<file path="config.mk">
export PLATFORM = ihp-sg13g2
export DESIGN_NAME = uart_rx
export DESIGN_NICKNAME = d
export VERILOG_FILES = /design/src/rtl/uart_pkg.sv /design/src/rtl/baud_tick_gen.sv /design/src/rtl/uart_rx.sv
export SDC_FILE = /design/constraint.sdc
export NUM_CORES = 1
export LEC_CHECK = 0
export BUFFER_PORTS_ARGS = -buffer_cell sg13g2_buf_1
export CAP_MARGIN = 10
export CORE_MARGIN = 30
export CORE_UTILIZATION = 35
export DETAILED_ROUTE_END_ITERATION = 8
export SLEW_MARGIN = 20
export SYNTH_ARGS = -nofsm -noshare
export SYNTH_HDL_FRONTEND = slang
export SYNTH_SLANG_ARGS = --single-unit
</file>
<file path="constraint.sdc">
create_clock -name i_clock -period 1.64 [get_ports i_clock]
set_input_delay 0.164 -clock i_clock [delete_from_list [all_inputs] [get_ports i_clock]]
set_output_delay 0.164 -clock i_clock [all_outputs]
set_load 0.02 [all_outputs]
</file>
<file path="src/rtl/uart_pkg.sv">
// ============================================================================
//  Module      : uart_pkg
//  Description : Shared UART definitions used by the receiver and the
//                transmitter: receive FSM state encoding, oversampling
//                constants and the baud divider computation.
//  Revision    : 1.0  initial release
// ============================================================================
`default_nettype none

package uart_pkg;

    // Receive FSM state encoding (2 bits)
    localparam logic [1:0] c_ST_IDLE  = 2'd0;
    localparam logic [1:0] c_ST_START = 2'd1;
    localparam logic [1:0] c_ST_DATA  = 2'd2;
    localparam logic [1:0] c_ST_STOP  = 2'd3;

    // Ticks per bit period and the tick index that lands mid start bit
    localparam int c_OVERSAMPLE = 16;
    localparam int c_MID_START  = 8;

    // System clocks per oversampling tick, truncated
    function automatic int calc_div(input int clk_freq, input int baud_rate,
                                    input int oversample);
        return clk_freq / (baud_rate * oversample);
    endfunction

endpackage

`default_nettype wire

</file>
<file path="src/rtl/baud_tick_gen.sv">
// ============================================================================
//  Module      : baud_tick_gen
//  Description : Free-running divider emitting a one-cycle tick every DIV
//                clocks. A clear restarts the count so the first tick after
//                the clear lands DIV cycles later.
//  Ports       : clk      in  system clock
//                rst      in  synchronous active-high reset
//                i_clear  in  restart the divider from 0
//                o_tick   out one-cycle pulse when the count reaches DIV-1
//  Revision    : 1.0  initial release
// ============================================================================
`default_nettype none

module baud_tick_gen #(
    parameter int DIV = 2
) (
    input  logic clk,
    input  logic rst,
    input  logic i_clear,
    output logic o_tick
);

    localparam int c_CNT_W = (DIV > 1) ? $clog2(DIV) : 1;
    localparam logic [c_CNT_W-1:0] c_LAST = c_CNT_W'(DIV - 1);

    generate
        if (DIV < 2) begin : g_div_check
            $fatal(1, "baud_tick_gen: DIV must be at least 2");
        end
    endgenerate

    logic [c_CNT_W-1:0] r_count;

    always_ff @(posedge clk) begin
        if (rst || i_clear) begin
            r_count <= '0;
        end else if (r_count == c_LAST) begin
            r_count <= '0;
        end else begin
            r_count <= r_count + c_CNT_W'(1);
        end
    end

    assign o_tick = (r_count == c_LAST);

endmodule

`default_nettype wire

</file>
<file path="src/rtl/uart_rx.sv">
// ============================================================================
//  Module      : uart_rx
//  Description : 8N1 UART receiver, LSB first, 16x oversampled. Each good
//                frame updates o_rx_data and pulses o_rx_done for one cycle;
//                a low stop bit pulses o_frame_error instead.
//  Ports       : i_clock        in  system clock
//                i_reset        in  synchronous active-high reset
//                i_rx           in  asynchronous serial line, idle high
//                o_rx_data      out last good byte, held between frames
//                o_rx_done      out one-cycle strobe, o_rx_data valid
//                o_frame_error  out one-cycle strobe, stop bit sampled low
//                o_busy         out high while a frame is in progress
//  Revision    : 1.0  initial release
// ============================================================================
`default_nettype none

module uart_rx
    import uart_pkg::*;
#(
    parameter int BYTE       = 8,
    parameter int CLK_FREQ   = 50_000_000,
    parameter int BAUD_RATE  = 19200,
    parameter int OVERSAMPLE = c_OVERSAMPLE
) (
    input  logic            i_clock,
    input  logic            i_reset,
    input  logic            i_rx,
    output logic [BYTE-1:0] o_rx_data,
    output logic            o_rx_done,
    output logic            o_frame_error,
    output logic            o_busy
);

    localparam int              c_DIV         = calc_div(CLK_FREQ, BAUD_RATE, OVERSAMPLE);
    localparam int              c_BIT_W       = $clog2(BYTE + 1);
    localparam logic [3:0]      c_MID_SAMPLE  = 4'(c_MID_START - 1);
    localparam logic [3:0]      c_LAST_SAMPLE = 4'(OVERSAMPLE - 1);
    localparam logic [c_BIT_W-1:0] c_LAST_BIT = c_BIT_W'(BYTE - 1);

    logic               r_sync_meta;
    logic               r_sync;
    logic [1:0]         r_state;
    logic [3:0]         r_sample_cnt;
    logic [c_BIT_W-1:0] r_bit_cnt;
    logic [BYTE-1:0]    r_shift;
    logic [BYTE-1:0]    r_rx_data;
    logic               r_rx_done;
    logic               r_frame_error;
    logic               w_tick;
    logic               w_start_det;

    // Two-flop synchronizer; reset high so a reset never looks like a start bit
    always_ff @(posedge i_clock) begin
        if (i_reset) begin
            r_sync_meta <= 1'b1;
            r_sync      <= 1'b1;
        end else begin
            r_sync_meta <= i_rx;
            r_sync      <= r_sync_meta;
        end
    end

    // Restarting the divider on the falling edge aligns ticks to the frame
    assign w_start_det = (r_state == c_ST_IDLE) && !r_sync;

    baud_tick_gen #(
        .DIV (c_DIV)
    ) u_baud_tick_gen (
        .clk     (i_clock),
        .rst     (i_reset),
        .i_clear (w_start_det),
        .o_tick  (w_tick)
    );

    always_ff @(posedge i_clock) begin
        if (i_reset) begin
            r_state       <= c_ST_IDLE;
            r_sample_cnt  <= '0;
            r_bit_cnt     <= '0;
            r_shift       <= '0;
            r_rx_data     <= '0;
            r_rx_done     <= 1'b0;
            r_frame_error <= 1'b0;
        end else begin
            r_rx_done     <= 1'b0;
            r_frame_error <= 1'b0;
            case (r_state)
                c_ST_IDLE: begin
                    if (w_start_det) begin
                        r_state      <= c_ST_START;
                        r_sample_cnt <= '0;
                    end
                end
                c_ST_START: begin
                    if (w_tick) begin
                        r_sample_cnt <= r_sample_cnt + 4'd1;
                        if (r_sample_cnt == c_MID_SAMPLE) begin
                            if (!r_sync) begin
                                // Realign so every later 16th tick is mid-bit
                                r_state      <= c_ST_DATA;
                                r_sample_cnt <= '0;
                                r_bit_cnt    <= '0;
                            end else begin
                                r_state <= c_ST_IDLE;
                            end
                        end
                    end
                end
                c_ST_DATA: begin
                    if (w_tick) begin
                        r_sample_cnt <= r_sample_cnt + 4'd1;
                        if (r_sample_cnt == c_LAST_SAMPLE) begin
                            r_shift <= {r_sync, r_shift[BYTE-1:1]};
                            if (r_bit_cnt == c_LAST_BIT) begin
                                r_state   <= c_ST_STOP;
                                r_bit_cnt <= '0;
                            end else begin
                                r_bit_cnt <= r_bit_cnt + c_BIT_W'(1);
                            end
                        end
                    end
                end
                c_ST_STOP: begin
                    if (w_tick) begin
                        r_sample_cnt <= r_sample_cnt + 4'd1;
                        // Leave mid stop bit so a following start edge is caught
                        if (r_sample_cnt == c_LAST_SAMPLE) begin
                            r_state <= c_ST_IDLE;
                            if (r_sync) begin
                                r_rx_data <= r_shift;
                                r_rx_done <= 1'b1;
                            end else begin
                                r_frame_error <= 1'b1;
                            end
                        end
                    end
                end
                default: begin
                    r_state <= c_ST_IDLE;
                end
            endcase
        end
    end

    assign o_rx_data     = r_rx_data;
    assign o_rx_done     = r_rx_done;
    assign o_frame_error = r_frame_error;
    assign o_busy        = (r_state != c_ST_IDLE);

endmodule

`default_nettype wire
</file>
==> run summary, run 1 <==
CP Class - register to register
Synthesized area per cell - 19.2 sq um
Crit-path max FO - 8
Hold_buf cts - 0
Core area - 9720 sq um
Clock sinks - 38
NetSw - 248 uW
Largest net degree at the start of global routing - 9
Io pins - 14
Register-to-register setup slack - 250 ps
Leak - 376 nW
Sequential fraction of design power - 73.3%
Worst hold path depth - 2
Placer congestion estimate - 0.474
Setup-failing EPs final - 0
Routed len/inst - 19.7 microns
Clk Latency, worst-skew pair - 230 ps
HPWL after DPL - 3.48 mm
Cell Area, Placed - 3730 sq um
# nets final - 243
Post_cts resized - 0
Final slew viol count - 0
Worst reg2reg startpoint - u_baud_tick_gen.r_count[2]
YS warnings - 1
Placement row count - 26
CTS tree - built
Comb power frac - 2.5%
Fill count - 618
Crit. path cell count - 6
Final Hold Vio Count - 0
Outcome - complete, no violations
Cell family with most CP delay - simple AND/OR/NAND/NOR gates
Share of layout cells above drive strength 1 - 7.50%
Clk network pwr share - 24.2%
Final Worst Setup Slack - 251 ps
HP Start - i_rx
First-pass GRT wire length - 7.71 mm
Tapcell Cnt - 0
CTS H-tree depth - 3
DR pass1 iterations - 4
Dpl ws - 264 ps
Root Driver - buf_4
Starting Density - 35.5%
ANT cells - 0
Internal Power - 1.47 mW
Antenna violations before repair - 0
Post-route minimum period - 1390 ps
Total CTS buffers - 9
Setup TNS - 0 ps
Final instance area - 3870 sq um
FF-to-FF path depth - 6
GRT Residual Overflow - 0
Fmax - 0.720 GHz
Die Ht - 159 microns
Number of global-route vias before repair - 1,315
Postcts setup bufs - 0
Hold endpoint - r_sync_meta
Type of the most critical hold path - primary input to register
CP Data Required Time - 1740 ps
Slowest-stage cell, CP - nor4_2
Detail Route Antenna Nets - 0
Main synth FF type - dfrbpq_1
Slowest cell delay on critical path - 250 ps
Slew HR - 89.9%
Worst r2r dst - r_bit_cnt[0]
Sw Ratio - 14.4%
Buf/Inv on CP - 1
Unrepaired setup endpoints after global routing - false
Worst slew pin tran - 252 ps
Die X - 159 microns
Die ar. - 25,400 sq um
DRT Wirelength - 4.72 mm
Worst-path clk slew - 40 ps
Area delta synth->final - 12.3%
Gr usage total - 2.69%
Vias - 1,261
DRC Markers - 0
Clk buf depth - 2
Mapped Area - 3450 sq um
Crit path cell chain - or2_1, nor4_2, buf_1, and3_1, mux2_1, nor2_1
Number of vias per cell - 5.25
Setup Skew - 8.58 ps
Post-synthesis register bit count - 38
Sequential fraction of the synthesis area - 54.0%
I/O Buffers - 13
Peak supply drop - 7840 uV
Synth cell types - 34
DR iter-0 viols - 57
Max-fanout violation count - 0
Final period util - 84.7%
Crit. End Element - register
Max-cap violations - 0
Post-Synthesis Cells - 180
Startpoint types - register
Arr. time, crit path - 1490 ps
Pwr Density - 445 nW/um^2
## kinds of logic after synthesis
logic type,synth area share (%)
AO/OA/AOI/OAI,5.99
XOR/XNOR,3.37
buffers and inverters,5.31
flip-flops,54.0
multiplexers,9.47
other,0.210
AND/OR/NAND/NOR,21.7
## layer usage
metal	routed length, microns	track usage (%)	vias to the layer above
Metal4	16	0	0
Metal1	-	-	724
Metal2	2550	6.58	529
Metal5	0	0	-
Metal3	2150	4.43	8
## power groups by stage
stage | combinational, mW | clock (mW) | sequential (mW)
after global placement | 0.0422 | 0 | 1.28
after CTS | 0.0424 | 0.431 | 1.26
after floorplan | 0.0375 | 0 | 1.28
after detailed placement | 0.0421 | 0 | 1.28
final | 0.0432 | 0.417 | 1.26
after global routing | 0.0488 | 0.462 | 1.26
## worst reg2reg max path: stages (launching register included)
cell and delay [ps]:
dfrbpq_1 210, or2_1 130, nor4_2 250, buf_1 220, and3_1 220, mux2_1 190
nor2_1 60
## area by class of cell
class	instances	area (sq um)	share of cell area (%)
Sequential cell	38	1860	48.1
Multi-Input combinational cell	124	1400	36.1
Tie cell	38	276	7.12
Timing Repair Buffer	22	160	4.12
Clock buffer	9	131	3.37
Inverter	7	38.1	0.984
Clock inverter	2	10.9	0.281
## cells in the final DEF, fill, tap and decap left out, drive strengths merged, types with 2 or more instances in the layout
master and n:
and3 4, nand2b 7, buf 31, nand3b 2, xnor2 3, xor2 5
nand3 4, mux2 18, o21ai 3, and2 4, inv 9, nand4 6
a21oi 11, or2 3, dfrbpq 38, nor2 11, a21o 3, nor2b 19
tiehi 38, nand2 9, a22oi 2, nor3 6
## state kept, by name, indices dropped and copies added (netlist names)
register / cells
o_frame_error: 1
u_baud_tick_gen.r_count: 8
r_bit_cnt: 4
o_rx_data: 8
r_shift: 8
o_rx_done: 1
r_sync_meta: 1
r_sample_cnt: 4
r_sync: 1
r_state: 2
## worst max-delay path by stage
stage,startpoint,endpoint
finish,u_baud_tick_gen.r_count[2],r_bit_cnt[0]
global route,u_baud_tick_gen.r_count[2],r_shift[3]
CTS,u_baud_tick_gen.r_count[2],r_shift[4]
detailed placement,u_baud_tick_gen.r_count[2],r_shift[4]
global placement,u_baud_tick_gen.r_count[1],r_shift[3]
floorplan,u_baud_tick_gen.r_count[2],r_bit_cnt[2]
## cell usage after synthesis, types with 4 or more instances
cell type	instances	area share, %
inv_1	7	1.1
nand3_1	4	1.1
nor3_1	6	1.6
mux2_1	18	9.5
nand2_1	9	1.9
nor2_1	11	2.3
xor2_1	5	2.1
nor2b_1	18	4.7
nand4_1	6	1.9
nand2b_1	4	1.1
a21oi_1	10	2.6
dfrbpq_1	38	54
## stage by stage
stage	hold slack (ps)	util (%)	std cells	total power, mW
2_1_floorplan	255	-	217	1.31
6_report	95.0	39.9	240	1.72
3_3_place_gp	268	38.4	229	1.32
5_1_grt	77.9	39.9	240	1.77
3_5_place_dp	273	38.4	229	1.32
4_1_cts	85.6	39.9	240	1.74
(Power assumes the default switching activity.)
==> run 2, diff against run 1 <==
==> constraint.sdc (replaced) <==
create_clock -name i_clock -period 1.4 [get_ports i_clock]
set_input_delay 0.14 -clock i_clock [delete_from_list [all_inputs] [get_ports i_clock]]
set_output_delay 0.14 -clock i_clock [all_outputs]
set_load 0.02 [all_outputs]
==> run summary, run 2 (same netlist as run 1, synthesis figures left out) <==
CTS tree - built (unchanged)
Final slew viol count - 0 (unchanged)
Crit-path max FO - 8 (unchanged)
Number of vias per cell - 5.21 (was 5.25)
Die X - 159 microns (unchanged)
Crit. path cell count - 6 (unchanged)
Worst hold slack - 73.7 ps (was 95.0 ps)
Worst-path clk slew - 40 ps (about the same)
Clk network pwr share - 24.1% (was 24.2%)
Post-Route Utilization - 40.1% (was 39.9%)
HPWL after DPL - 3.45 mm (was 3.48 mm)
# nets final - 246 (was 243)
CP Class - register to register (unchanged)
Arr. time, crit path - 1360 ps (was 1490 ps)
Internal Power - 1.73 mW (was 1.47 mW)
Area delta synth->final - 13.0% (was 12.3%)
Placement row count - 26 (unchanged)
Tapcell Cnt - 0 (unchanged)
Comb power frac - 2.5% (about the same)
Setup-failing EPs final - 0 (unchanged)
NetSw - 287 uW (was 248 uW)
Io pins - 14 (unchanged)
GRT Residual Overflow - 0 (unchanged)
Post-route minimum period - 1260 ps (was 1390 ps)
Postcts setup bufs - 0 (unchanged)
Core area - 9720 sq um (unchanged)
Dpl cells - 232 (was 229)
Clock sinks - 38 (unchanged)
DRC Markers - 0 (unchanged)
Fmax - 0.794 GHz (was 0.720 GHz)
Setup Skew - 5.98 ps (was 8.58 ps)
Antenna violations before repair - 0 (unchanged)
CP Data Required Time - 1500 ps (was 1740 ps)
Setup TNS - 0 ps (unchanged)
Slew HR - 91.1% (was 89.9%)
Max Used Layer - Metal4 (unchanged)
Final period util - 90.0% (was 84.7%)
Clk buf depth - 2 (unchanged)
Slowest cell delay on critical path - 210 ps (was 250 ps)
Slowest-stage cell, CP - buf_1 (was nor4_2)
Gr usage total - 2.73% (was 2.69%)
Leak - 373 nW (was 376 nW)
Number of global-route vias before repair - 1,386 (was 1,315)
Worst hold path depth - 2 (unchanged)
Max-cap violations - 0 (unchanged)
WL Metal2 - 2.36 mm (was 2.55 mm)
Buf/Inv on CP - 1 (unchanged)
Die Ht - 159 microns (unchanged)
Detail Route Antenna Nets - 0 (unchanged)
Routed len/inst - 19.2 microns (was 19.7 microns)
Type of the most critical hold path - primary input to register (unchanged)
I/O Buffers - 13 (unchanged)
Die ar. - 25,400 sq um (unchanged)
Max-fanout violation count - 0 (unchanged)
Hold_buf cts - 0 (unchanged)
Sequential fraction of design power - 73.4% (was 73.3%)
Largest net degree at the start of global routing - 9 (unchanged)
Cell family with most CP delay - simple AND/OR/NAND/NOR gates (unchanged)
Final Hold Vio Count - 0 (unchanged)
Dpl ws - 149 ps (was 264 ps)
Worst slew pin tran - 224 ps (was 252 ps)
Sw Ratio - 14.3% (was 14.4%)
Cell Area, Placed - 3760 sq um (was 3730 sq um)
ANT cells - 0 (unchanged)
Pwr Density - 517 nW/um^2 (was 445 nW/um^2)
FF-to-FF path depth - 6 (unchanged)
Placer congestion estimate - 0.476 (was 0.474)
Post_cts resized - 0 (unchanged)
Crit path cell chain - nand2b_2, nor4_2, nand4_1, buf_1, mux2_1, nor2b_1 (was or2_1, nor4_2, buf_1, and3_1, mux2_1, nor2_1)
Crit. End Element - register (unchanged)
Most frequent cells in the layout - 38 x dfrbpq_1, 38 x tiehi, 24 x buf_1 (was 38 x dfrbpq_1, 38 x tiehi, 22 x buf_1)
DRT Wirelength - 4.66 mm (was 4.72 mm)
Share of layout cells above drive strength 1 - 7.82% (was 7.50%)
Peak supply drop - 3710 uV (was 7840 uV)
Outcome - complete, no violations (unchanged)
WL Metal3 - 2.25 mm (was 2.15 mm)
First-pass GRT wire length - 7.86 mm (was 7.71 mm)
CTS H-tree depth - 3 (unchanged)
Clk Latency, worst-skew pair - 230 ps (about the same)
Final Worst Setup Slack - 140 ps (was 251 ps)
Vias - 1,266 (was 1,261)
Routed wl Metal4 - 51 microns (was 16 microns)
Starting Density - 35.5% (unchanged)
Startpoint types - register (unchanged)
Final instance area - 3900 sq um (was 3870 sq um)
Unrepaired setup endpoints after global routing - false (unchanged)
DR pass1 iterations - 4 (unchanged)
Post-Layout Cell Count - 243 (was 240)
DR iter-0 viols - 47 (was 57)
Pwr Total - 2.02 mW (was 1.72 mW)
Total CTS buffers - 9 (unchanged)
Root Driver - buf_4 (unchanged)
-- run 2: cell types whose count changed in the layout (fill, tap and decap cells not counted), sizes merged --
cell	delta
buf	+3
-- run 2: area by class of cell --
type	instances	area, sq um
clock buffers	9	131
clock inverters	2	10.9
fillers	620	5820
flip-flops and latches	38	1860
tie cells	38	276
repair buffers	25	183
inverters	7	38.1
multi-input cells	124	1400
-- run 2: worst register-to-register path, stage delays in order, from the launching register on --
cell and delay (ps):
dfrbpq_1 200, nand2b_2 130, nor4_2 190, nand4_1 140, buf_1 210, mux2_1 170, nor2b_1 100
-- run 2: path summary, 6_finish.rpt --
path	startpoint	slack [ps]	to
setup reg to reg	u_baud_tick_gen.r_count[1]	140	r_shift[7]
setup / recovery	u_baud_tick_gen.r_count[1]	140	r_shift[7]
hold reg to reg	r_bit_cnt[3]	280	r_bit_cnt[3]
hold / removal	i_rx	70	r_sync_meta
-- run 2: layer usage --
layer / up-vias / global-route usage [%]
Metal5: - / 0
Metal4: 0 / 0
Metal3: 12 / 4.86
Metal2: 520 / 6.17
Metal1: 734 / -
-- run 2: power groups by stage --
stage | Sequential [mW] | Combinational (mW) | Clock (mW)
after global placement | 1.50 | 0.0489 | 0
after CTS | 1.48 | 0.0499 | 0.507
after floorplan | 1.49 | 0.0439 | 0
final | 1.48 | 0.0504 | 0.485
after detailed placement | 1.50 | 0.0495 | 0
after global routing | 1.48 | 0.0576 | 0.544
